Note: the PDK is modified. The flow below ran on ASAP7 with modified .lib files, in which the cells' delays, pin capacitances and power were randomly rescaled. The results are therefore not those of the original ASAP7. The other PDK files (.lef, .gds, wire RC) are unchanged.

`src/rtl/spi_regbank_pkg.sv`:
```
`timescale 1ns/1ps
// Shared types and header layout for the SPI register-bank bridge.
package spi_regbank_pkg;

  typedef enum logic [2:0] {IDLE, HDR, WR_DATA, RD_FETCH, RD_DATA} state_t;

  localparam int HDR_W       = 16;
  localparam int HDR_RW_BIT  = 15;
  localparam int HDR_INC_BIT = 14;
  localparam int WORD_CNT_W  = 16;

  function automatic logic [WORD_CNT_W-1:0] sat_inc(input logic [WORD_CNT_W-1:0] v);
    return (v == '1) ? v : v + WORD_CNT_W'(1);
  endfunction

endpackage

```
`src/rtl/spi_sync_edge.sv`:
```
`timescale 1ns/1ps
// N-stage synchroniser with rise/fall detect taken from its last two stages.
// Edge pulses are one clk wide and lag the pin by STAGES-1 cycles; no backpressure.
module spi_sync_edge #(
  parameter int   STAGES  = 2,
  parameter logic RST_VAL = 1'b0
) (
  input  logic clk,
  input  logic rst_n,
  input  logic din,
  output logic rise,
  output logic fall
);

  logic [STAGES-1:0] sync;

  always_ff @(posedge clk or negedge rst_n) begin
    if (!rst_n) begin
      sync <= {STAGES{RST_VAL}};
    end else begin
      sync <= {sync[STAGES-2:0], din};
    end
  end

  assign rise = sync[STAGES-2] & ~sync[STAGES-1];
  assign fall = ~sync[STAGES-2] & sync[STAGES-1];

endmodule

```
`src/rtl/spi_regbank_bridge.sv`:
```
`timescale 1ns/1ps
// SPI mode-0 slave bridging 16-bit header frames to a synchronous register bank.
// mem_we within SYNC_STAGES+2 clk_clk cycles of the last data bit; the SPI master cannot be stalled.
module spi_regbank_bridge
  import spi_regbank_pkg::*;
#(
  parameter int ADDR_W      = 7,
  parameter int DATA_W      = 32,
  parameter int RD_LAT      = 1,
  parameter int SYNC_STAGES = 2
) (
  input  logic                  clk_clk,
  input  logic                  reset_reset_n,
  input  logic                  spi_clk,
  input  logic                  spi_cs_n,
  input  logic                  spi_mosi,
  output logic                  spi_miso,
  output logic [ADDR_W-1:0]     mem_addr,
  output logic                  mem_re,
  input  logic [DATA_W-1:0]     mem_rdata,
  output logic                  mem_we,
  output logic [DATA_W-1:0]     mem_wdata,
  output logic                  frame_active,
  output logic                  frame_done,
  output logic [WORD_CNT_W-1:0] word_count
);

  localparam int RX_W  = (DATA_W > HDR_W) ? DATA_W : HDR_W;
  localparam int CNT_W = 7;

  state_t state, state_nxt;

  logic              clk_rise, clk_fall, cs_rise, cs_fall;
  logic [SYNC_STAGES-1:0] mosi_sync;
  logic              mosi_s;
  logic [RX_W-2:0]   rx_shift;
  logic [DATA_W-1:0] tx_shift;
  logic [DATA_W-1:0] prefetch;
  logic [CNT_W-1:0]  bit_cnt;
  logic [RD_LAT-1:0] re_pipe;
  logic              inc;
  logic              word_done;
  logic              abort;
  logic              hdr_done;
  logic [ADDR_W-1:0] hdr_addr;

  spi_sync_edge #(.STAGES(SYNC_STAGES), .RST_VAL(1'b0)) u_sclk_sync (
    .clk  (clk_clk),
    .rst_n(reset_reset_n),
    .din  (spi_clk),
    .rise (clk_rise),
    .fall (clk_fall)
  );

  spi_sync_edge #(.STAGES(SYNC_STAGES), .RST_VAL(1'b1)) u_cs_sync (
    .clk  (clk_clk),
    .rst_n(reset_reset_n),
    .din  (spi_cs_n),
    .rise (cs_rise),
    .fall (cs_fall)
  );

  // MOSI is stable for half an SPI period around the rising edge, so the
  // oldest stage is a safe sample when the clock edge is seen.
  always_ff @(posedge clk_clk or negedge reset_reset_n) begin
    if (!reset_reset_n) begin
      mosi_sync <= '0;
    end else begin
      mosi_sync <= {mosi_sync[SYNC_STAGES-2:0], spi_mosi};
    end
  end
  assign mosi_s = mosi_sync[SYNC_STAGES-1];

  assign abort    = (state != IDLE) && cs_rise;
  assign hdr_done = (state == HDR) && clk_rise && (bit_cnt == CNT_W'(HDR_W-1));
  assign hdr_addr = ADDR_W'({rx_shift[HDR_W-2:0], mosi_s});

  always_ff @(posedge clk_clk or negedge reset_reset_n) begin
    if (!reset_reset_n) begin
      state <= IDLE;
    end else begin
      state <= state_nxt;
    end
  end

  always_comb begin
    state_nxt = state;
    case (state)
      IDLE:     if (cs_fall) state_nxt = HDR;
      HDR:      if (hdr_done) state_nxt = rx_shift[HDR_RW_BIT-1] ? WR_DATA : RD_FETCH;
      RD_FETCH: if (re_pipe[RD_LAT-1]) state_nxt = RD_DATA;
      default:  state_nxt = state;
    endcase
    if (abort) state_nxt = IDLE;
  end

  // Tracks outstanding reads; cleared on abort so a pending prefetch is dropped.
  always_ff @(posedge clk_clk or negedge reset_reset_n) begin
    if (!reset_reset_n) begin
      re_pipe <= '0;
    end else if (abort) begin
      re_pipe <= '0;
    end else begin
      re_pipe[0] <= mem_re;
      for (int i = 1; i < RD_LAT; i++) re_pipe[i] <= re_pipe[i-1];
    end
  end

  always_ff @(posedge clk_clk or negedge reset_reset_n) begin
    if (!reset_reset_n) begin
      spi_miso     <= 1'b0;
      mem_addr     <= '0;
      mem_re       <= 1'b0;
      mem_we       <= 1'b0;
      mem_wdata    <= '0;
      frame_active <= 1'b0;
      frame_done   <= 1'b0;
      word_count   <= '0;
      rx_shift     <= '0;
      tx_shift     <= '0;
      prefetch     <= '0;
      bit_cnt      <= '0;
      inc          <= 1'b0;
      word_done    <= 1'b0;
    end else begin
      mem_re     <= 1'b0;
      mem_we     <= 1'b0;
      frame_done <= 1'b0;
      if (abort) begin
        frame_active <= 1'b0;
        frame_done   <= 1'b1;
        spi_miso     <= 1'b0;
        word_done    <= 1'b0;
      end else begin
        case (state)
          IDLE: begin
            if (cs_fall) begin
              frame_active <= 1'b1;
              bit_cnt      <= '0;
              word_count   <= '0;
              word_done    <= 1'b0;
              spi_miso     <= 1'b0;
            end
          end
          HDR: begin
            if (clk_rise) begin
              rx_shift <= {rx_shift[RX_W-3:0], mosi_s};
              if (hdr_done) begin
                bit_cnt  <= '0;
                mem_addr <= hdr_addr;
                inc      <= rx_shift[HDR_INC_BIT-1];
                mem_re   <= ~rx_shift[HDR_RW_BIT-1];
              end else begin
                bit_cnt <= bit_cnt + CNT_W'(1);
              end
            end
          end
          WR_DATA: begin
            // Address moves only after the write strobe has been seen by the bank.
            if (mem_we && inc) mem_addr <= mem_addr + ADDR_W'(1);
            if (clk_rise) begin
              rx_shift <= {rx_shift[RX_W-3:0], mosi_s};
              if (bit_cnt == CNT_W'(DATA_W-1)) begin
                bit_cnt    <= '0;
                mem_we     <= 1'b1;
                mem_wdata  <= {rx_shift[DATA_W-2:0], mosi_s};
                word_count <= sat_inc(word_count);
              end else begin
                bit_cnt <= bit_cnt + CNT_W'(1);
              end
            end
          end
          RD_FETCH: begin
            if (re_pipe[RD_LAT-1]) tx_shift <= mem_rdata;
          end
          RD_DATA: begin
            if (re_pipe[RD_LAT-1]) prefetch <= mem_rdata;
            if (clk_rise) begin
              if (bit_cnt == '0) begin
                mem_re <= 1'b1;
                if (inc) mem_addr <= mem_addr + ADDR_W'(1);
              end
              if (bit_cnt == CNT_W'(DATA_W-1)) begin
                bit_cnt    <= '0;
                word_done  <= 1'b1;
                word_count <= sat_inc(word_count);
              end else begin
                bit_cnt <= bit_cnt + CNT_W'(1);
              end
            end
            if (clk_fall) begin
              if (word_done) begin
                spi_miso  <= prefetch[DATA_W-1];
                tx_shift  <= {prefetch[DATA_W-2:0], 1'b0};
                word_done <= 1'b0;
              end else begin
                spi_miso <= tx_shift[DATA_W-1];
                tx_shift <= {tx_shift[DATA_W-2:0], 1'b0};
              end
            end
          end
          default: ;
        endcase
      end
    end
  end

endmodule

```
`config.mk`:
```
export PLATFORM = asap7
export DESIGN_NAME = spi_regbank_bridge
export DESIGN_NICKNAME = d
export VERILOG_FILES = /design/src/rtl/spi_regbank_pkg.sv /design/src/rtl/spi_sync_edge.sv /design/src/rtl/spi_regbank_bridge.sv
export SDC_FILE = /design/constraint.sdc
export NUM_CORES = 1
export LEC_CHECK = 0
export BUFFER_PORTS_ARGS = -buffer_cell BUFx2_ASAP7_75t_R
export CORE_UTILIZATION = 50
export CORNER = TC
export CTS_CLUSTER_DIAMETER = 10
export DETAILED_ROUTE_END_ITERATION = 12
export PLACE_DENSITY = 0.71
export SKIP_CTS_REPAIR_TIMING = 1
export SYNTH_ARGS = -nofsm -noshare
export SYNTH_HDL_FRONTEND = slang
export SYNTH_SLANG_ARGS = --single-unit
export TC_NLDM_LIB_FILES = /design/modified/asap7sc7p5t_AO_RVT_TT_nldm_211120.lib /design/modified/asap7sc7p5t_INVBUF_RVT_TT_nldm_220122.lib /design/modified/asap7sc7p5t_OA_RVT_TT_nldm_211120.lib /design/modified/asap7sc7p5t_SIMPLE_RVT_TT_nldm_211120.lib /design/modified/asap7sc7p5t_SEQ_RVT_TT_nldm_220123.lib
```
`constraint.sdc`:
```
# times in ps, capacitances in fF
create_clock -name clk_clk -period 464 [get_ports clk_clk]
set_input_delay 92.8 -clock clk_clk [delete_from_list [all_inputs] [get_ports clk_clk]]
set_output_delay 92.8 -clock clk_clk [all_outputs]
set_load 1 [all_outputs]
```
`asap7_excerpts/config.mk`:
```
# From asap7/config.mk (excerpt)
# A value set with ?= is a default, which the design's own settings replace.
export DONT_USE_CELLS          = *x1p*_ASAP7* *xp*_ASAP7*
export DONT_USE_CELLS          += SDF* ICG*
export IO_PLACER_H             ?= M4
export IO_PLACER_V             ?= M5
export MIN_ROUTING_LAYER       ?= M2
export MIN_CLK_ROUTING_LAYER   ?= M4
export MAX_ROUTING_LAYER       ?= M7
```
`asap7_excerpts/tech.lef`:
```
# From asap7/lef/asap7_tech_1x_201209.lef (excerpt)
LAYER M2
  TYPE ROUTING ;
  DIRECTION HORIZONTAL ;
  WIDTH 0.018 ;
  PITCH 0.045 0.036 ;
END M2
LAYER M3
  TYPE ROUTING ;
  DIRECTION VERTICAL ;
  PITCH 0.036 ;
  WIDTH 0.018 ;
END M3
LAYER M4
  TYPE ROUTING ;
  DIRECTION HORIZONTAL ;
  PITCH 0.048 ;
  WIDTH 0.024 ;
END M4
LAYER M5
  TYPE ROUTING ;
  DIRECTION VERTICAL ;
  PITCH 0.048 ;
  WIDTH 0.024 ;
END M5
LAYER M6
  TYPE ROUTING ;
  DIRECTION HORIZONTAL ;
  PITCH 0.064 ;
  WIDTH 0.032 ;
END M6
LAYER M7
  TYPE ROUTING ;
  DIRECTION VERTICAL ;
  PITCH 0.064 ;
  WIDTH 0.032 ;
  TYPE ROUTING ;
  DIRECTION VERTICAL ;
END M7
# From asap7/lef/asap7sc7p5t_28_R_1x_220121a.lef (excerpt)
SITE asap7sc7p5t
  CLASS CORE ;
  SIZE 0.054 BY 0.270 ;
END asap7sc7p5t
```
`asap7_excerpts/setRC.tcl`:
```
# From asap7/setRC.tcl (excerpt)
# Resistance in kohm and capacitance in fF, per um of wire. Final timing uses extracted values instead.
set_layer_rc -layer M2 -resistance 4.62311E-02 -capacitance 1.84542E-01
set_layer_rc -layer M3 -resistance 3.63251E-02 -capacitance 1.53955E-01
set_layer_rc -layer M4 -resistance 2.03083E-02 -capacitance 1.89434E-01
set_layer_rc -layer M5 -resistance 1.93005E-02 -capacitance 1.71593E-01
set_layer_rc -layer M6 -resistance 1.18619E-02 -capacitance 1.76146E-01
set_layer_rc -layer M7 -resistance 1.25311E-02 -capacitance 1.47030E-01
set_wire_rc -signal -resistance 3.23151E-02 -capacitance 1.73323E-01
set_wire_rc -clock -resistance 5.13971E-02 -capacitance 1.44549E-01
```
`asap7_excerpts/modified/cells.lib`:
```
/* Modified .lib (not the original ASAP7 values) */
/* An excerpt, not the whole library; the values are the modified ones that the flow read. It holds,
   for a selection of cell families, the type with the most instances after synthesis of run 1. It
   also covers part of the worst setup path after synthesis of run 1. Delay tables are given for
   some arcs of that path, cut to the rows and columns near its slews and loads. Where several
   tables fit an arc's edges, the slowest sets its delay; tables that set no delay on this path are
   left out. The other tables are samples, cut to their first index points. All files have the units
   and conditions of the first. Everything else is left out. */
/* /design/modified/asap7sc7p5t_AO_RVT_TT_nldm_211120.lib (modified) */
library (asap7sc7p5t_AO_RVT_TT_nldm_211120) {
  delay_model : table_lookup;
  capacitive_load_unit (1,ff);
  leakage_power_unit : "1pW";
  time_unit : "1ps";
  voltage_unit : "1V";
  input_threshold_pct_fall : 50;
  input_threshold_pct_rise : 50;
  nom_voltage : 0.7;
  output_threshold_pct_fall : 50;
  output_threshold_pct_rise : 50;
  slew_lower_threshold_pct_fall : 10;
  slew_lower_threshold_pct_rise : 10;
  slew_upper_threshold_pct_fall : 90;
  slew_upper_threshold_pct_rise : 90;
  lu_table_template (delay_template_7x7_x1) {
    variable_1 : input_net_transition;
    variable_2 : total_output_net_capacitance;
  }
  power_lut_template (power_template_7x7_x1) {
    variable_1 : input_transition_time;
    variable_2 : total_output_net_capacitance;
  }
  cell (AO21x1_ASAP7_75t_R) {
    area : 0.08748;
    leakage_power () {
      value : 357.932;
    }
    pin (Y) {
      direction : output;
      function : "(A1 * A2) + (B)";
      internal_power () {
        related_pin : "B";
        when : "(!A1 * !A2)";
        rise_power (power_template_7x7_x1) {
          index_1 ("5, 10, 20");
          index_2 ("0.72, 1.44, 2.88");
          values ( \
            "0.0747933, 0.0777932, 0.0802493", \
            "0.0717149, 0.0745454, 0.0770917", \
            "0.0686986, 0.0710842, 0.0742975" \
          );
        }
      }
    }
    pin (A1) {
      direction : input;
      capacitance : 0.494862;
    }
    pin (A2) {
      direction : input;
      capacitance : 0.507318;
    }
    pin (B) {
      direction : input;
      capacitance : 0.507956;
    }
  }
  cell (AOI21x1_ASAP7_75t_R) {
    area : 0.11664;
    pin (Y) {
      direction : output;
      function : "(!A1 * !B) + (!A2 * !B)";
      timing () {
        related_pin : "B";
        timing_sense : negative_unate;
        timing_type : combinational;
        when : "(A1 * !A2)";
        cell_rise (delay_template_7x7_x1) {
          index_1 ("5, 10");
          index_2 ("0.36, 0.72, 1.44");
          values ( \
            "8.89001, 10.3789, 13.3014", \
            "10.4077, 11.8716, 14.8472" \
          );
        }
      }
    }
    pin (A1) {
      direction : input;
      capacitance : 0.990143;
    }
    pin (A2) {
      direction : input;
      capacitance : 0.857327;
    }
    pin (B) {
      direction : input;
      capacitance : 1.00959;
    }
  }
}
/* /design/modified/asap7sc7p5t_INVBUF_RVT_TT_nldm_220122.lib (modified) */
library (asap7sc7p5t_INVBUF_RVT_TT_nldm_211120) {
  lu_table_template (delay_template_7x7_x1) {
    variable_1 : input_net_transition;
    variable_2 : total_output_net_capacitance;
  }
  cell (BUFx2_ASAP7_75t_R) {
    area : 0.0729;
    leakage_power () {
      value : 204.639;
    }
    pin (Y) {
      direction : output;
      function : "A";
    }
    pin (A) {
      direction : input;
      capacitance : 0.464823;
    }
  }
  cell (BUFx3_ASAP7_75t_R) {
    area : 0.08748;
    pin (Y) {
      direction : output;
      function : "A";
      timing () {
        related_pin : "A";
        timing_sense : positive_unate;
        timing_type : combinational;
        cell_fall (delay_template_7x7_x1) {
          index_1 ("10, 20, 40");
          index_2 ("1.44, 2.88, 5.76, 11.52, 23.04");
          values ( \
            "15.3996, 17.2758, 20.4318, 26.0368, 36.7026", \
            "18.4989, 20.3586, 23.4972, 28.9599, 39.6159", \
            "23.712, 25.6684, 28.911, 34.5369, 45.0924" \
          );
        }
      }
    }
    pin (A) {
      direction : input;
      capacitance : 0.547743;
    }
  }
  cell (INVx1_ASAP7_75t_R) {
    area : 0.04374;
    leakage_power () {
      value : 108.457;
    }
    pin (Y) {
      direction : output;
      function : "!A";
      timing () {
        related_pin : "A";
        timing_sense : negative_unate;
        timing_type : combinational;
        cell_rise (delay_template_7x7_x1) {
          index_1 ("5, 10");
          index_2 ("0.72, 1.44");
          values ( \
            "9.4628, 13.4825", \
            "11.9181, 15.9138" \
          );
        }
      }
    }
    pin (A) {
      direction : input;
      capacitance : 0.508341;
    }
  }
}
/* /design/modified/asap7sc7p5t_OA_RVT_TT_nldm_211120.lib (modified) */
library (asap7sc7p5t_OA_RVT_TT_nldm_211120) {
  lu_table_template (delay_template_7x7_x1) {
    variable_1 : input_net_transition;
    variable_2 : total_output_net_capacitance;
  }
  cell (OA21x2_ASAP7_75t_R) {
    area : 0.10206;
    leakage_power () {
      value : 401.878;
    }
    pin (Y) {
      direction : output;
      function : "(A1 * B) + (A2 * B)";
      timing () {
        related_pin : "A1";
        timing_sense : positive_unate;
        timing_type : combinational;
        cell_rise (delay_template_7x7_x1) {
          index_1 ("5, 10");
          index_2 ("1.44, 2.88");
          values ( \
            "26.7143, 31.3851", \
            "28.6405, 33.3082" \
          );
        }
      }
    }
    pin (A1) {
      direction : input;
      capacitance : 0.465935;
    }
    pin (A2) {
      direction : input;
      capacitance : 0.491308;
    }
    pin (B) {
      direction : input;
      capacitance : 0.481029;
    }
  }
}
/* /design/modified/asap7sc7p5t_SIMPLE_RVT_TT_nldm_211120.lib (modified) */
library (asap7sc7p5t_SIMPLE_RVT_TT_nldm_211120) {
  lu_table_template (delay_template_7x7_x1) {
    variable_1 : input_net_transition;
    variable_2 : total_output_net_capacitance;
  }
  power_lut_template (power_template_7x7_x1) {
    variable_1 : input_transition_time;
    variable_2 : total_output_net_capacitance;
  }
  cell (AND2x2_ASAP7_75t_R) {
    area : 0.08748;
    leakage_power () {
      value : 369.971;
    }
    pin (Y) {
      direction : output;
      function : "(A * B)";
      timing () {
        related_pin : "B";
        timing_sense : positive_unate;
        timing_type : combinational;
        cell_fall (delay_template_7x7_x1) {
          index_1 ("5, 10, 20");
          index_2 ("1.44, 2.88");
          values ( \
            "15.3962, 17.9027", \
            "16.7653, 19.2857", \
            "19.7417, 22.2458" \
          );
        }
      }
      internal_power () {
        related_pin : "B";
        rise_power (power_template_7x7_x1) {
          index_1 ("5, 10, 20");
          index_2 ("1.44, 2.88, 5.76");
          values ( \
            "0.138327, 0.144589, 0.151001", \
            "0.135655, 0.141848, 0.148408", \
            "0.130842, 0.134437, 0.140157" \
          );
        }
      }
    }
    pin (A) {
      direction : input;
      capacitance : 0.41566;
    }
    pin (B) {
      direction : input;
      capacitance : 0.452637;
    }
  }
  cell (MAJx2_ASAP7_75t_R) {
    area : 0.13122;
    leakage_power () {
      value : 407.047;
    }
    pin (Y) {
      direction : output;
      function : "(A * B) + (A * C) + (B * C)";
      timing () {
        related_pin : "A";
        timing_sense : positive_unate;
        timing_type : combinational;
        cell_rise (delay_template_7x7_x1) {
          index_1 ("5, 10, 20");
          index_2 ("1.44, 2.88");
          values ( \
            "18.5355, 21.8246", \
            "19.7973, 23.0798", \
            "22.564, 25.8337" \
          );
        }
      }
    }
    pin (A) {
      direction : input;
      capacitance : 0.53188;
    }
    pin (B) {
      direction : input;
      capacitance : 1.00366;
    }
    pin (C) {
      direction : input;
      capacitance : 0.853519;
    }
  }
  cell (NAND2x1_ASAP7_75t_R) {
    area : 0.08748;
    leakage_power () {
      value : 229.001;
    }
    pin (Y) {
      direction : output;
      function : "(!A) + (!B)";
      timing () {
        related_pin : "A";
        timing_sense : negative_unate;
        timing_type : combinational;
        cell_rise (delay_template_7x7_x1) {
          index_1 ("5, 10");
          index_2 ("0.72, 1.44, 2.88");
          values ( \
            "10.4809, 13.4747, 19.314", \
            "12.2134, 15.3055, 21.1254" \
          );
        }
      }
    }
    pin (A) {
      direction : input;
      capacitance : 0.742637;
    }
    pin (B) {
      direction : input;
      capacitance : 0.742748;
    }
  }
  cell (NOR2x1_ASAP7_75t_R) {
    area : 0.08748;
    leakage_power () {
      value : 107.502;
    }
    pin (Y) {
      direction : output;
      function : "(!A * !B)";
      timing () {
        related_pin : "A";
        timing_sense : negative_unate;
        timing_type : combinational;
        cell_rise (delay_template_7x7_x1) {
          index_1 ("5, 10");
          index_2 ("0.72, 1.44");
          values ( \
            "11.7751, 15.3347", \
            "13.6828, 17.2705" \
          );
        }
      }
    }
    pin (A) {
      direction : input;
      capacitance : 0.811102;
    }
    pin (B) {
      direction : input;
      capacitance : 0.823916;
    }
  }
  cell (OR4x1_ASAP7_75t_R) {
    area : 0.10206;
    leakage_power () {
      value : 188.313;
    }
    pin (Y) {
      direction : output;
      function : "(A) + (B) + (C) + (D)";
      timing () {
        related_pin : "A";
        timing_sense : positive_unate;
        timing_type : combinational;
        cell_fall (delay_template_7x7_x1) {
          index_1 ("20, 40");
          index_2 ("0.72, 1.44, 2.88");
          values ( \
            "43.942, 49.0812, 57.3775", \
            "51.1651, 56.2678, 64.4993" \
          );
        }
      }
    }
    pin (A) {
      direction : input;
      capacitance : 0.393476;
    }
    pin (B) {
      direction : input;
      capacitance : 0.364224;
    }
    pin (C) {
      direction : input;
      capacitance : 0.361533;
    }
    pin (D) {
      direction : input;
      capacitance : 0.374373;
    }
  }
  cell (OR5x1_ASAP7_75t_R) {
    area : 0.11664;
    pin (Y) {
      direction : output;
      function : "(A) + (B) + (C) + (D) + (E)";
      timing () {
        related_pin : "D";
        timing_sense : positive_unate;
        timing_type : combinational;
        cell_fall (delay_template_7x7_x1) {
          index_1 ("10, 20, 40");
          index_2 ("0.72, 1.44");
          values ( \
            "57.7406, 63.4657", \
            "60.287, 65.9895", \
            "64.7591, 70.4782" \
          );
        }
      }
    }
    pin (A) {
      direction : input;
      capacitance : 0.340996;
    }
    pin (B) {
      direction : input;
      capacitance : 0.30998;
    }
    pin (C) {
      direction : input;
      capacitance : 0.308884;
    }
    pin (D) {
      direction : input;
      capacitance : 0.3093;
    }
    pin (E) {
      direction : input;
      capacitance : 0.333923;
    }
  }
  cell (TIEHIx1_ASAP7_75t_R) {
    area : 0.04374;
    leakage_power () {
      value : 1.58707;
    }
    pin (H) {
      direction : output;
      function : "1";
    }
  }
  cell (XNOR2x2_ASAP7_75t_R) {
    area : 0.16038;
    leakage_power () {
      value : 463.613;
    }
    pin (Y) {
      direction : output;
      function : "(A * B) + (!A * !B)";
      timing () {
        related_pin : "A";
        timing_sense : positive_unate;
        timing_type : combinational;
        when : "B";
        cell_rise (delay_template_7x7_x1) {
          index_1 ("5, 10, 20");
          index_2 ("1.44, 2.88");
          values ( \
            "18.9925, 22.1977", \
            "19.9939, 23.1987", \
            "21.9437, 25.1379" \
          );
        }
      }
    }
    pin (A) {
      direction : input;
      capacitance : 0.632226;
    }
    pin (B) {
      direction : input;
      capacitance : 0.611226;
    }
  }
}
/* /design/modified/asap7sc7p5t_SEQ_RVT_TT_nldm_220123.lib (modified) */
library (asap7sc7p5t_SEQ_RVT_TT_nldm_220123) {
  lu_table_template (delay_template_7x7) {
    variable_1 : input_net_transition;
    variable_2 : total_output_net_capacitance;
  }
  power_lut_template (passive_power_template_7x1) {
    variable_1 : input_transition_time;
  }
  cell (DFFASRHQNx1_ASAP7_75t_R) {
    area : 0.37908;
    leakage_power () {
      value : 603.08;
    }
    pin (QN) {
      direction : output;
      function : "IQN";
      timing () {
        related_pin : "CLK";
        timing_sense : non_unate;
        timing_type : rising_edge;
        cell_fall (delay_template_7x7) {
          index_1 ("5, 10");
          index_2 ("1.44, 2.88, 5.76");
          values ( \
            "56.389, 65.1996, 78.2259", \
            "58.0622, 66.877, 79.9033" \
          );
        }
      }
    }
    pin (CLK) {
      direction : input;
      capacitance : 0.324029;
      internal_power () {
        when : "(!D * !RESETN * !SETN * !QN)";
        rise_power (passive_power_template_7x1) {
          index_1 ("5, 10");
          values ( \
            "0.202931, 0.200722" \
          );
        }
      }
    }
    pin (D) {
      direction : input;
      capacitance : 0.393175;
    }
    pin (RESETN) {
      direction : input;
      capacitance : 0.517853;
    }
    pin (SETN) {
      direction : input;
      capacitance : 0.755615;
    }
    ff (IQN,IQNN) {
      clear : "!SETN";
      clocked_on : "CLK";
      next_state : "!D";
      preset : "!RESETN";
    }
  }
}
```
Results with the modified .lib:
## Word level (Yosys, flattened, before mapping)

Index checks and enable logic that the tools add are counted.

| operators by class | value |
|---|---|
| reduce and logical (&&, ||, !) cells | 29 |
| add/sub/neg operators | 3 |
| muxes and demuxes | 54 |
| bitwise gates (word level) | 10 |
| eq/ne operators | 23 |

Operators with widths:

| kind | count |
|---|---|
| $mux 32 | 3 |
| $mux 7 | 11 |
| $mux 16 | 4 |
| $pmux 32 s2 | 1 |
| $pmux 7 s3 | 2 |
| $pmux 16 s2 | 1 |
| $mux 1 | 24 |
| $ne 2x2->1 const B | 10 |
| $add 16x1->16 const B | 1 |
| $eq 16x16->1 const B | 1 |
| $reduce_and 4->1 | 4 |
| $add 7x1->7 const B | 2 |
| $mux 3 | 4 |
| $ne 3x3->1 const B | 4 |
| $reduce_bool 3->1 | 4 |
| $pmux 3 s3 | 1 |
| $reduce_and 3->1 | 3 |
| $reduce_and 8->1 | 1 |
| $reduce_bool 2->1 | 4 |
| $eq 7x4->1 const B | 1 |
| $eq 7x5->1 const B | 1 |
| $logic_not 7->1 | 1 |
| $eq 3x2->1 const B | 2 |
| $not 1->1 | 6 |
| 12 further kinds | 23 |

| storage, ports and cells | value |
|---|---|
| bits in registers | 174 |
| output and inout bits | 60 |

## Longest topological paths before layout

Gate-level depths: netlist of run 1.

| logic depth | value |
|---|---|
| depth in word-level cells | 8 |
| gate-level depth with buffers | 9 |
| mapped depth without buffers | 6 |

## Modules after synthesis

Synthesis of run 1 repeated with hierarchy kept, for this count alone.

| unflattened totals | value |
|---|---|
| cells, all modules | 924 |
| area total of the unflattened synthesis | 131.789 sq um |

Modules (own cells, without submodules):

| module | cells an instance | area each (sq um) | times used |
|---|---|---|---|
| spi_regbank_bridge | 912 | 129.368 | 1 |
| spi_sync_edge | 6 | 1.210 | 2 |

## Worst setup path before layout of run 1

No wires, ideal clock.

| path | value |
|---|---|
| kind | reg2reg |
| from | reg bit_cnt[0] |
| to | reg mem_wdata[14] |
| library setup time | 23.6 ps |
| period minus slack after synthesis | 354.9 ps |
| data required time | 440.4 ps |
| path slack | 109.1 ps |
| cell stages (with the launch flop) | 9 |
| arrival | 331.3 ps |
| cells stage by stage | DFFASRHQNx1 -> OR4x1 -> OR5x1 -> BUFx3 -> OR5x1 -> BUFx3 -> BUFx6f -> AND2x2 -> AOI21x1 |

| between the ends | value |
|---|---|
| cells in the longest elaborated chain, start to end | 2 |

Ends and longest elaborated chain:

| what | line | text |
|---|---|---|
| from (decl) | spi_regbank_bridge.sv:39 | `logic [CNT_W-1:0] bit_cnt;` |
| from (signal assigned) | spi_regbank_bridge.sv:154 | `bit_cnt <= bit_cnt + CNT_W'(1);` |
| from (signal assigned) | spi_regbank_bridge.sv:169 | `bit_cnt <= bit_cnt + CNT_W'(1);` |
| from (signal assigned) | spi_regbank_bridge.sv:188 | `bit_cnt <= bit_cnt + CNT_W'(1);` |
| $eq 7x5->1 | spi_regbank_bridge.sv:163 | `if (bit_cnt == CNT_W'(DATA_W-1)) begin` |
| $reduce_and 4->1 (no source line) | n/a |  |
| to (signal assigned) | spi_regbank_bridge.sv:166 | `mem_wdata <= {rx_shift[DATA_W-2:0], mosi_s};` |
| to (decl) | spi_regbank_bridge.sv:22 | `output logic [DATA_W-1:0] mem_wdata,` |

Every way passes these cells.
A chain may end at the register's enable or synchronous reset.

## Worst setup path after layout of run 1

| path | value |
|---|---|
| from | reg state[1] |
| to | reg rx_shift[25] |

| between the ends | value |
|---|---|
| cells in the longest elaborated chain, start to end | 4 |

Ends and longest elaborated chain:

| what | line | text |
|---|---|---|
| from (decl) | spi_regbank_bridge.sv:31 | `state_t state, state_nxt;` |
| from (signal assigned) | spi_regbank_bridge.sv:82 | `state <= state_nxt;` |
| $reduce_bool 3->1 | spi_regbank_bridge.sv:74 | `assign abort = (state != IDLE) && cs_rise;` |
| $logic_and 1x1->1 | spi_regbank_bridge.sv:74 |  |
| net abort | spi_regbank_bridge.sv:43 | `logic abort;` |
| $not 1->1 (no source line) | n/a |  |
| $reduce_and 3->1 (no source line) | n/a |  |
| to (signal assigned) | spi_regbank_bridge.sv:147 | `rx_shift <= {rx_shift[RX_W-3:0], mosi_s};` |
| to (signal assigned) | spi_regbank_bridge.sv:162 | `rx_shift <= {rx_shift[RX_W-3:0], mosi_s};` |
| to (decl) | spi_regbank_bridge.sv:36 | `logic [RX_W-2:0] rx_shift;` |

The timed path passes the listed nets, and every way through them passes these cells.

## Use of the excerpt's cells after synthesis of run 1

Cells by type:

| cell type | count | area (sq um) |
|---|---|---|
| DFFASRHQNx1 | 174 | 65.960 |
| INVx1 | 111 | 4.855 |
| AND2x2 | 100 | 8.748 |
| AO21x1 | 81 | 7.086 |
| NAND2x1 | 79 | 6.911 |
| AOI21x1 | 62 | 7.232 |
| BUFx2 | 62 | 4.520 |
| OA21x2 | 52 | 5.307 |
| OR4x1 | 16 | 1.633 |
| NOR2x1 | 15 | 1.312 |
| OR5x1 | 7 | 0.816 |
| XNOR2x2 | 4 | 0.642 |
| BUFx3 | 3 | 0.262 |
| MAJx2 | 2 | 0.262 |
| TIEHIx1 | 1 | 0.044 |
| types not in the excerpt (19) | 151 | 17.933 |
| all cells | 920 | 133.524 |

## Cell delays on the worst setup path before layout of run 1

No wires, ideal clock.

| start of the path | value |
|---|---|
| kind | reg2reg |
| clock arrival at the launching flip-flop | 0.0 ps |

Arc by arc:

| cell type | pins | edges | input slew (ps) | fanout | output load (fF) | cell delay (ps) |
|---|---|---|---|---|---|---|
| DFFASRHQNx1 | CLK to QN | rise to fall | 0.0 | 5 | 2.79 | 63.0 |
| OR4x1 | A to Y | fall to fall | 36.4 | 6 | 2.62 | 61.7 |
| OR5x1 | D to Y | fall to fall | 34.3 | 1 | 0.55 | 62.1 |
| BUFx3 | A to Y | fall to fall | 18.9 | 5 | 3.28 | 20.4 |
| OR5x1 | E to Y | fall to fall | 10.3 | 1 | 0.55 | 57.3 |
| BUFx3 | A to Y | fall to fall | 19.1 | 8 | 6.27 | 23.7 |
| BUFx6f | A to Y | fall to fall | 15.7 | 10 | 4.64 | 17.7 |
| AND2x2 | B to Y | fall to fall | 8.4 | 1 | 1.01 | 15.6 |
| AOI21x1 | B to Y | fall to rise | 7.1 | 1 | 0.39 | 9.7 |

| end of the path | value |
|---|---|
| arrival | 331.3 ps |
| data required time | 440.4 ps |
| path slack | 109.1 ps |

Results with the modified .lib:
==> results by group, run 1 <==
Run status
  – Outcome: complete, no violations

Worst setup path
  – Crit path largest cell delay: approximately 85 ps
  – CP max stage cell: OR3x1
  – Flop2flop setup slack: 78 ps
  – Max Fanout on Critical Path: 15
  – Worst Path Buf+Inv: 3
  – R2r startpoint: state[1]
  – R2R depth: 7
  – Crit start category: flop
  – End point of the critical path: rx_shift[25]
  – Kind of critical path: flop to flop
  – Req. time, crit path: just over 500 ps
  – Worst EP arrival: approximately 430 ps
  – Crit path depth: 7
  – CP delay by family, top: simple AND/OR/NAND/NOR gates
  – Worst setup EP type: flop
  – CP Launch Point: state[1]
  – Crit path cell chain: BUFx3 > AND3x1 > OR3x1 > INVx2 > OR3x1 > BUFx3 > AOI21x1
  – RR Endpoint: rx_shift[25]

Placed design
  – PortBufs: 96
  – Pre-CTS WS: 85.5 ps
  – Post-DP Area: approximately 150 sq um
  – Dpl hpwl: 1720 um
  – Placer Congestion: 0.555
  – Placed insts: 1258

Finish
  – Layout Nets: 1194
  – Share of cells above drive strength 1: 0.312
  – Final core occ: 0.580
  – Antenna diode count: 0
  – Design Area, Final: 153 sq um
  – Area Growth Syn to Fin: 14.8%
  – Post-route insts no fill: 1290

Routing
  – Final WL: approximately 2600 um
  – DR vias: 9311
  – 1st-iter DRT viols: 213
  – Drt wl/cell: 1.98 um
  – Vias per cell: slightly above 7
  – # DRC: 0
  – Drt pass-1 iters: 5
  – ANT nets after route: 0

Min path
  – Hold path depth: 1
  – Worst hold path class: primary input to flop

Clocking
  – Skew-Pair Late Insertion Delay: 66 ps
  – Cts bufs inserted: 17
  – Worst-path clk slew: 14 ps
  – CTS tree: built
  – Htree depth: 4
  – Clk root buf: BUFx4
  – CTS sink cnt: 174
  – Clock tree buffer depth: 2

Timing
  – Worst Skew: 4.92 ps
  – Setup WS post-layout: 77.8 ps
  – WHS: 25.2 ps
  – Fin. max-slew vios: 0
  – TNS Setup: 0 ps
  – Final Hold Viols: 0
  – Max-slew headroom: 0.440
  – RSZ-0062 raised after global routing: false
  – Crit share post-route: 0.832
  – Tmin final: 386 ps
  – Fmax achieved: 2.59 GHz
  – Final setup vio count: 0
  – Slew of the pin with the lowest slew margin: 179 ps

Synth
  – Xor and xnor fraction of the mapped netlist area: 0.00601
  – Largest family of logic cells by synthesized area: compound AO/OA/AOI/OAI gates
  – Yosys top cell area share: 0.494
  – Post-synthesis adder-cell area fraction: 0.00197
  – Synth top area cells: DFFASRHQNx1 49%, AND2x2 6.6%, AOI21x1 5.4%
  – Synth cell types: 34
  – Synth Area per Inst: approximately 0.15 sq um
  – Sequential-to-total area share from yosys stat: 0.494
  – Synth Cell Area: 134 sq um
  – Mapped Cells: around 900
  – Simple-Gate Fraction of Synth Area: 0.182
  – Cell taking the most area after synthesis: DFFASRHQNx1
  – Compound-Gate Fraction of Synth Area: 0.239
  – Ys flop type: DFFASRHQNx1
  – Synth warn: 1
  – Asr flop ratio synth: 1.00
  – #FFs+latches synth: 174

GRT
  – Vias in the first global route: 8160
  – First-pass GRT wire length: about 4000 um
  – Gr usage total: 0.0919
  – Gr ovfl total: 0
  – Largest net degree at the start of global routing: slightly above 80

Run
  – Max_cap viols: 0

Power and ir drop
  – Comb pwr share: 0.169
  – Clk pwr share: 0.367
  – Reg power frac: 0.463
  – LEAKAGE: 260 nW
  – Pwr Density: roughly 4500 nW/um^2
  – Sw power: between 0.2 and 0.3 mW
  – Worst VDD drop: 1.84 mV
  – Switching part of the total: 0.381
  – P_int: 0.427 mW
  – Total power: a little under 0.7 mW

Floorplanning
  – Core area: between 200 and 300 sq um
  – I/O pin count: 97
  – DIE HEIGHT: 18.3 um
  – Starting Density: 0.505
  – Number of core rows: 60
  – Die width: 18.3 um
  – Die ar.: about 340 sq um
-- power groups by stage --
stage | clock network [mW] | registers, mW | logic [mW]
after global placement | 0 | 0.324 | 0.115
after detailed placement | 0 | 0.325 | 0.116
after global routing | 0.269 | 0.324 | 0.126
after CTS | 0.257 | 0.320 | 0.117
final | 0.254 | 0.320 | 0.117
after floorplan | 0 | 0.316 | 0.0895
-- logic make-up (layout without fill, tap and decap cells) --
group	count (synthesis)	count (layout)
compound gates	291	291
simple gates	267	267
buf+inv	180	257
flops	174	174
xor+xnor	5	5
fa+ha+maj	2	2
other cells	1	174
-- worst min path at each step --
stage | from | endpoint | slack, ps
final | spi_mosi | mosi_sync[0] | 25
after global routing | spi_mosi | mosi_sync[0] | 20
after CTS | spi_mosi | mosi_sync[0] | 23
after detailed placement | mosi_sync[0] | mosi_sync[1] | 49
after global placement | mosi_sync[0] | mosi_sync[1] | 47
after floorplan | mosi_sync[0] | mosi_sync[1] | 47
-- layout by cell type (no fill, tap or decap), types with 3 or more instances in the layout --
master	Yosys	routed
AND2x2	100	100
INVx5	0	5
OAI22x1	4	4
AO21x1	81	80
BUFx3	3	16
AO221x1	18	18
OR4x1	16	16
AND3x1	7	7
OAI21x1	7	7
OR3x1	16	16
OA21x2	52	52
NAND2x1	79	79
AO32x1	10	10
NOR3x1	4	4
INVx1	111	111
AND5x1	4	4
AND4x1	5	5
OA211x2	46	46
XNOR2x2	4	4
OR2x2	13	13
TIEHIx1	1	174
AOI21x1	62	62
AOI211x1	4	4
OR5x1	7	7
INVx2	1	3
BUFx10	0	16
DFFASRHQNx1	174	174
NOR2x1	15	15
BUFx2	62	95
AO22x1	3	3
-- Yosys cell counts (all sizes together) (2+ instances only) --
library cell    n
AND5            4
BUF            68
AOI221          2
OA211          46
MAJ             2
AO21           81
NOR3            4
DFFASRHQN     174
OAI21           7
OR2            13
AO22            3
AOI211          4
AND2          100
AO221          18
XNOR2           4
INV           112
AND3            7
OR4            16
NAND2          79
OAI22           4
AO32           10
OR5             7
OR3            16
AND4            5
AOI22           2
OA21           52
AOI21          62
NOR2           15
-- metal layers --
| metal | track usage | vias to the layer above | routed length (um) |
|---|---|---|---|
| M1 | - | 3405 | - |
| M2 | 0.231 | 5250 | 989 |
| M3 | 0.180 | 590 | 1260 |
| M4 | 0.0219 | 66 | 248 |
| M5 | 0.0205 | 0 | 56 |
| M6 | 0 | 0 | 0 |
| M7 | 0 | - | 0 |
-- worst reg2reg max path, stage by stage, from the launching register on --
cell,delay [ps]
DFFASRHQNx1,52
BUFx3,27
AND3x1,45
OR3x1,45
INVx2,41
OR3x1,86
BUFx3,45
AOI21x1,24
-- area by class of cell --
type	count	area [sq um]
tie cells	174	7.61
clock buffers	18	3.54
fillers	1402	111
well taps	120	3.50
inverters	112	4.91
multi-input cells	565	57.4
repair buffers	113	8.62
clock inverters	14	1.76
flip-flops and latches	174	66.0
-- state kept, by name (all words and copies together), names as in the netlist, 2 cells and up --
name              count
prefetch             32
mem_wdata            32
bit_cnt               7
mem_addr              7
mosi_sync             2
u_sclk_sync.sync      2
rx_shift             31
word_count           16
state                 3
tx_shift             32
u_cs_sync.sync        2
Note: power is estimated with default switching activity, not from simulation.
==> inputs of run 2 (changes only) <==
ABC_AREA = 1   (was not set)
clock period = 375 ps   (was 464 ps; I/O delays follow)
Results with the modified .lib:
==> run 2 against run 1 <==
Die area increased by 2.0%. Synthesized area increased by 2.3%. Sequential cell count unchanged. Sequential power increased by 7.8%. Register-to-register slack got worse by 32 ps. Total power increased by 46%. Critical endpoint is now rx_shift[6].
==> results by group, run 2 <==
GRT
  – Gr usage total: 0.0867 (was 0.0919)
  – Largest net degree at the start of global routing: 68 (was 81)
  – Vias in the first global route: 8207 (was 8160)
  – First-pass GRT wire length: 3940 um (was 4120 um)
  – Gr ovfl total: 0 (unchanged)

Worst setup path
  – Req. time, crit path: 433 ps (was 508 ps)
  – CP Launch Point: state[2] (was state[1])
  – Worst EP arrival: 387 ps (was 431 ps)
  – Worst setup EP type: flop (unchanged)
  – Flop2flop setup slack: 46 ps (was 78 ps)
  – RR Endpoint: rx_shift[6] (was rx_shift[25])
  – Kind of critical path: flop to flop (unchanged)
  – R2R depth: 7 (unchanged)
  – R2r startpoint: state[2] (was state[1])
  – Max Fanout on Critical Path: 62 (was 15)
  – Crit start category: flop (unchanged)
  – End point of the critical path: rx_shift[6] (was rx_shift[25])

Timing
  – Final setup vio count: 0 (unchanged)
  – Max-slew headroom: 0.532 (was 0.440)
  – TNS Setup: 0 ps (unchanged)
  – Final Hold Viols: 0 (unchanged)
  – RSZ-0062 raised after global routing: false (unchanged)
  – Fin. max-slew vios: 0 (unchanged)
  – Tmin final: 329 ps (was 386 ps)
  – WHS: 6.91 ps (was 25.2 ps)
  – Slew of the pin with the lowest slew margin: 150 ps (was 179 ps)
  – Crit share post-route: 0.877 (was 0.832)
  – Fmax achieved: 3.04 GHz (was 2.59 GHz)
  – Worst Skew: 5.11 ps (was 4.92 ps)

Synth
  – Synth cell count leaders: 174 x DFFASRHQNx1, 145 x AO21x1, 113 x NAND2x1, 107 x INVx1, 83 x NOR2x1 (was 174 x DFFASRHQNx1, 111 x INVx1, 100 x AND2x2, 81 x AO21x1, 79 x NAND2x1)
  – Synth Area per Inst: 0.144 sq um (was 0.145 sq um)
  – #FFs+latches synth: 174 (unchanged)
  – Compound-Gate Fraction of Synth Area: 0.194 (was 0.239)
  – Synth Cell Area: 137 sq um (was 134 sq um)
  – Ys flop type: DFFASRHQNx1 (unchanged)
  – Synth cell types: 26 (was 34)
  – Cell taking the most area after synthesis: DFFASRHQNx1 (unchanged)
  – Largest family of logic cells by synthesized area: simple AND/OR/NAND/NOR gates (was compound AO/OA/AOI/OAI gates)
  – Simple-Gate Fraction of Synth Area: 0.231 (was 0.182)
  – Sequential-to-total area share from yosys stat: 0.483 (was 0.494)
  – Asr flop ratio synth: 1.00 (unchanged)
  – Post-synthesis adder-cell area fraction: 0 (was 0.00197)
  – Yosys top cell area share: 0.483 (was 0.494)
  – Mapped Cells: 951 (was 920)
  – Count leader, synth: DFFASRHQNx1 (unchanged)
  – Synth warn: 1 (unchanged)
  – Xor and xnor fraction of the mapped netlist area: 0.0247 (was 0.00601)
  – Synth top area cells: DFFASRHQNx1 48%, AO21x1 9.3%, NAND2x1 7.2% (was DFFASRHQNx1 49%, AND2x2 6.6%, AOI21x1 5.4%)

Routing
  – Final WL: 2430 um (was 2550 um)
  – 1st-iter DRT viols: 217 (was 213)
  – DR vias: 8935 (was 9311)
  – Drt wl/cell: 1.81 um (was 1.98 um)
  – Drt pass-1 iters: 4 (was 5)
  – # DRC: 0 (unchanged)
  – ANT nets after route: 0 (unchanged)
  – Vias per cell: 6.66 (was 7.22)

Clocking
  – Clock tree buffer depth: 2 (unchanged)
  – Worst-path clk slew: 14 ps (about the same)
  – CTS tree: built (unchanged)
  – Htree depth: 4 (unchanged)
  – Clk root buf: BUFx4 (unchanged)
  – Skew-Pair Late Insertion Delay: 67 ps (was 66 ps)
  – CTS sink cnt: 174 (unchanged)
  – Cts bufs inserted: 17 (unchanged)

Floorplanning
  – Die width: 18.5 um (was 18.3 um)
  – I/O pin count: 97 (unchanged)
  – Number of core rows: 60 (unchanged)
  – Core area: 267 sq um (was 264 sq um)
  – DIE HEIGHT: 18.5 um (was 18.3 um)
  – Starting Density: 0.512 (was 0.505)
  – Die ar.: 343 sq um (was 336 sq um)

Placed design
  – PortBufs: 96 (unchanged)
  – Dpl hpwl: 1690 um (was 1720 um)
  – Placer Congestion: 0.551 (was 0.555)

Finish
  – Fill cells: 1399 (was 1402)
  – Share of cells above drive strength 1: 0.205 (was 0.312)
  – Area Growth Syn to Fin: 16.3% (was 14.8%)
  – Layout Nets: 1245 (was 1194)
  – Antenna diode count: 0 (unchanged)
  – Commonest cells after routing, fill and taps aside: 174 x DFFASRHQNx1, 174 x TIEHIx1, 145 x AO21x1, 113 x NAND2x1, 106 x INVx1 (was 174 x DFFASRHQNx1, 174 x TIEHIx1, 111 x INVx1, 100 x AND2x2, 95 x BUFx2)
  – Largest registers: mem_wdata (32), prefetch (32), tx_shift (32) (unchanged)

Power and ir drop
  – Pwr Density: 6340 nW/um^2 (was 4500 nW/um^2)
  – LEAKAGE: 265 nW (was 260 nW)
  – Worst VDD drop: 3.05 mV (was 1.84 mV)

Run status
  – Outcome: complete, no violations (unchanged)

Min path
  – Worst hold path class: primary input to flop (unchanged)
  – Hold path start: spi_mosi (unchanged)

Run
  – Max_cap viols: 0 (unchanged)
run 2: changes by cell type after synthesis, moves of 20 or more:
cell | previous run | this run
NOR2x1 | 15 | 83
AOI21x1 | 62 | 14
XOR2x2 | 1 | 21
AOI211x1 | 4 | 31
OAI21x1 | 7 | 54
AND3x1 | 7 | 58
BUFx2 | 62 | 39
AO21x1 | 81 | 145
NAND2x1 | 79 | 113
AND2x2 | 100 | 55
OA21x2 | 52 | 5
OA211x2 | 46 | 0
run 2: kinds of logic after synthesis:
group | after synthesis
buffers and inverters | 166
DFF | 174
other | 1
AOI/OAI and AO/OA | 249
and+or+nand+nor | 340
xor gates and xnor gates | 21
run 2: where the power goes:
part           switching (mW)  total (mW)  internal, mW
Combinational           0.228       0.342         0.114
Clock                   0.188       0.320         0.132
Sequential             0.0308       0.345         0.314
Total                   0.447        1.01         0.560
run 2: through the flow:
step / power (mW) / utilization / std cells / worst slack (ps) / instance area (sq um)
6_report: 1.01 / 0.595 / 1341 / 46.0 / 159
5_1_grt: 1.05 / 0.595 / 1341 / 31.8 / 159
3_5_place_dp: 0.693 / 0.572 / 1309 / 50.7 / 153
4_1_cts: 1.02 / 0.595 / 1341 / 49.2 / 159
3_3_place_gp: 0.690 / 0.572 / 1309 / 57.9 / 153
2_1_floorplan: 0.629 / - / 1124 / 103 / 144
run 2: how the worst min path moves through the flow:
stage	end	cells past startpoint
final	mosi_sync[0]	1
after global routing	mosi_sync[0]	1
after CTS	u_sclk_sync.sync[0]	1
after detailed placement	mosi_sync[1]	1
after global placement	mosi_sync[1]	1
after floorplan	mosi_sync[1]	1
run 2: final cells by class:
class	count	area, sq um	area share
clock inverter	14	2.49	0.0157
tap	120	3.50	0.0220
sequential	174	66.0	0.415
timing repair buffer	112	8.76	0.0552
tie	174	7.61	0.0479
multi-input combinational	610	61.5	0.387
clock buffer	18	3.54	0.0223
inverter	119	5.44	0.0343
run 2: per-layer routing:
metal,track usage,routed length (um),vias to the layer above
M7,0,0,-
M6,0,0,0
M5,0.0244,81,0
M4,0.0257,217,62
M3,0.166,1150,446
M2,0.213,976,5030
M1,-,-,3397
run 2: critical path, cell delays in order, from the launching register on:
cell	delay [ps]
DFFASRHQNx1	87
NAND3x2	48
NAND2x2	29
AND2x2	26
OAI21x1	11
BUFx6f	28
NOR2x1	31
AO21x1	27
==> inputs of run 3 (changes only) <==
CORE_UTILIZATION = 55   (was 50)
PLACE_DENSITY = 0.76   (was 0.71)
Results with the modified .lib:
==> run 3 against run 2 <==
Critical endpoint is now tx_shift[28]. Utilization is 4.2 points higher. Die area is 8.1% lower. Fmax is 6.6% lower. Final cell count shrank 0.60%. First-iteration DRC count decreased by 15%.
==> results by group, run 3 (synthesis gave the netlist of run 2 again) <==
Floorplanning
  – DIE HEIGHT: 17.8 um (was 18.5 um)
  – Number of core rows: 58 (was 60)
  – Core area: 246 sq um (was 267 sq um)
  – Die ar.: 315 sq um (was 343 sq um)
  – Die width: 17.8 um (was 18.5 um)
  – I/O pin count: 97 (unchanged)
  – Starting Density: 0.555 (was 0.512)

Finish
  – Register area: 66.0 sq um (unchanged)
  – Area Growth Syn to Fin: 14.8% (was 16.3%)
  – Layout Nets: 1243 (was 1245)
  – Design Area, Final: 157 sq um (was 159 sq um)
  – Multi-input gate area: 61.5 sq um (unchanged)
  – Post-route insts no fill: 1333 (was 1341)
  – Antenna diode count: 0 (unchanged)
  – Commonest cells after routing, fill and taps aside: 174 x DFFASRHQNx1, 174 x TIEHIx1, 145 x AO21x1, 113 x NAND2x1, 106 x INVx1 (unchanged)
  – Share of cells above drive strength 1: 0.202 (was 0.205)
  – Fill cells: 1371 (was 1399)
  – Largest registers: mem_wdata (32), prefetch (32), tx_shift (32) (unchanged)
  – Final core occ: 0.637 (was 0.595)

Power and ir drop
  – Reg power frac: 0.356 (was 0.342)
  – Switching part of the total: 0.436 (was 0.444)
  – P_int: 0.548 mW (was 0.560 mW)
  – Clk pwr share: 0.297 (was 0.318)
  – LEAKAGE: 262 nW (was 265 nW)
  – Total power: 0.971 mW (was 1.01 mW)
  – Comb pwr share: 0.348 (was 0.340)
  – Sw power: 0.423 mW (was 0.447 mW)
  – Worst VDD drop: 3.06 mV (was 3.05 mV)
  – Pwr Density: 6200 nW/um^2 (was 6340 nW/um^2)

Timing
  – Final Hold Viols: 0 (unchanged)
  – Max-slew headroom: 0.400 (was 0.532)
  – Final setup vio count: 0 (unchanged)
  – Worst Skew: 4.62 ps (was 5.11 ps)
  – Tmin final: 352 ps (was 329 ps)
  – Fmax achieved: 2.84 GHz (was 3.04 GHz)
  – RSZ-0062 raised after global routing: false (unchanged)
  – Fin. max-slew vios: 0 (unchanged)
  – Slew of the pin with the lowest slew margin: 192 ps (was 150 ps)
  – TNS Setup: 0 ps (unchanged)
  – Crit share post-route: 0.940 (was 0.877)

GRT
  – First-pass GRT wire length: 3870 um (was 3940 um)
  – Gr ovfl total: 0 (unchanged)
  – Gr usage total: 0.0915 (was 0.0867)
  – Vias in the first global route: 8228 (was 8207)
  – Largest net degree at the start of global routing: 64 (was 68)

Worst setup path
  – Worst EP arrival: 406 ps (was 387 ps)
  – Kind of critical path: flop to flop (unchanged)
  – Crit start category: flop (unchanged)
  – Req. time, crit path: 429 ps (was 433 ps)
  – Worst setup EP type: flop (unchanged)
  – Flop2flop setup slack: 23 ps (was 46 ps)
  – Max Fanout on Critical Path: 63 (was 62)

Routing
  – 1st-iter DRT viols: 185 (was 217)
  – DR vias: 8911 (was 8935)
  – Drt pass-1 iters: 4 (unchanged)
  – Vias per cell: 6.68 (was 6.66)
  – Drt wl/cell: 1.77 um (was 1.81 um)
  – # DRC: 0 (unchanged)
  – Final WL: 2350 um (was 2430 um)
  – ANT nets after route: 0 (unchanged)

Clocking
  – Htree depth: 4 (unchanged)
  – CTS sink cnt: 174 (unchanged)
  – Cts bufs inserted: 17 (unchanged)
  – Clk root buf: BUFx4 (unchanged)
  – Clock tree buffer depth: 2 (unchanged)
  – Worst-path clk slew: 12 ps (was 14 ps)
  – Skew-Pair Late Insertion Delay: 65 ps (was 67 ps)
  – CTS tree: built (unchanged)

Run
  – Max_cap viols: 0 (unchanged)

Placed design
  – Post-DP Area: 152 sq um (was 153 sq um)
  – Dpl hpwl: 1640 um (was 1690 um)
  – PortBufs: 96 (unchanged)
  – Placer Congestion: 0.558 (was 0.551)
  – Placed insts: 1303 (was 1309)

Min path
  – Worst hold path class: primary input to flop (unchanged)

Run status
  – Outcome: complete, no violations (unchanged)
run 3: path summary, 6_finish.rpt:
kind                                  to  cells after the start           from
max reg2reg                 tx_shift[28]                      7       state[2]
min reg2reg                 mosi_sync[1]                      1   mosi_sync[0]
max in group asynchronous   tx_shift[20]                      2  reset_reset_n
min                         mosi_sync[0]                      1       spi_mosi
min in group asynchronous  mem_wdata[16]                      1  reset_reset_n
max                         tx_shift[28]                      7       state[2]
run 3: area by class of cell:
cell class                      count  area share
Clock inverter                     13     0.00651
Sequential cell                   174       0.421
Inverter                          119      0.0347
Tie cell                          174      0.0486
Clock buffer                       17      0.0215
Multi-Input combinational cell    610       0.392
Timing Repair Buffer              110      0.0541
Tap cell                          116      0.0216
run 3: worst max-delay path, stage by stage, from the launching register on:
cell and delay (ps):
DFFASRHQNx1 86, INVx3 24, NAND2x2 32, BUFx3 55, AOI211x1 36, AO21x1 31, NAND2x1 14, OAI21x1 19
run 3: power groups by stage:
stage,logic (mW),registers (mW),clock network (mW)
after global routing,0.360,0.348,0.310
after detailed placement,0.339,0.350,0
after global placement,0.336,0.350,0
final,0.338,0.345,0.288
after CTS,0.340,0.346,0.294
after floorplan,0.282,0.346,0
run 3: through the flow:
step	hold WS, ps	worst slack [ps]
detailed placement	48.9	43.9
global placement	47.2	50.5
global route	4.09	28.7
floorplan	47.0	103
finish	8.75	22.6
CTS	7.04	45.8
run 3: metal layers:
metal	part of all wire	wire length, um	track usage
M7	0	0	0
M6	0	0	0
M5	0.025	59	0.0228
M4	0.093	219	0.0240
M3	0.50	1170	0.184
M2	0.38	905	0.219
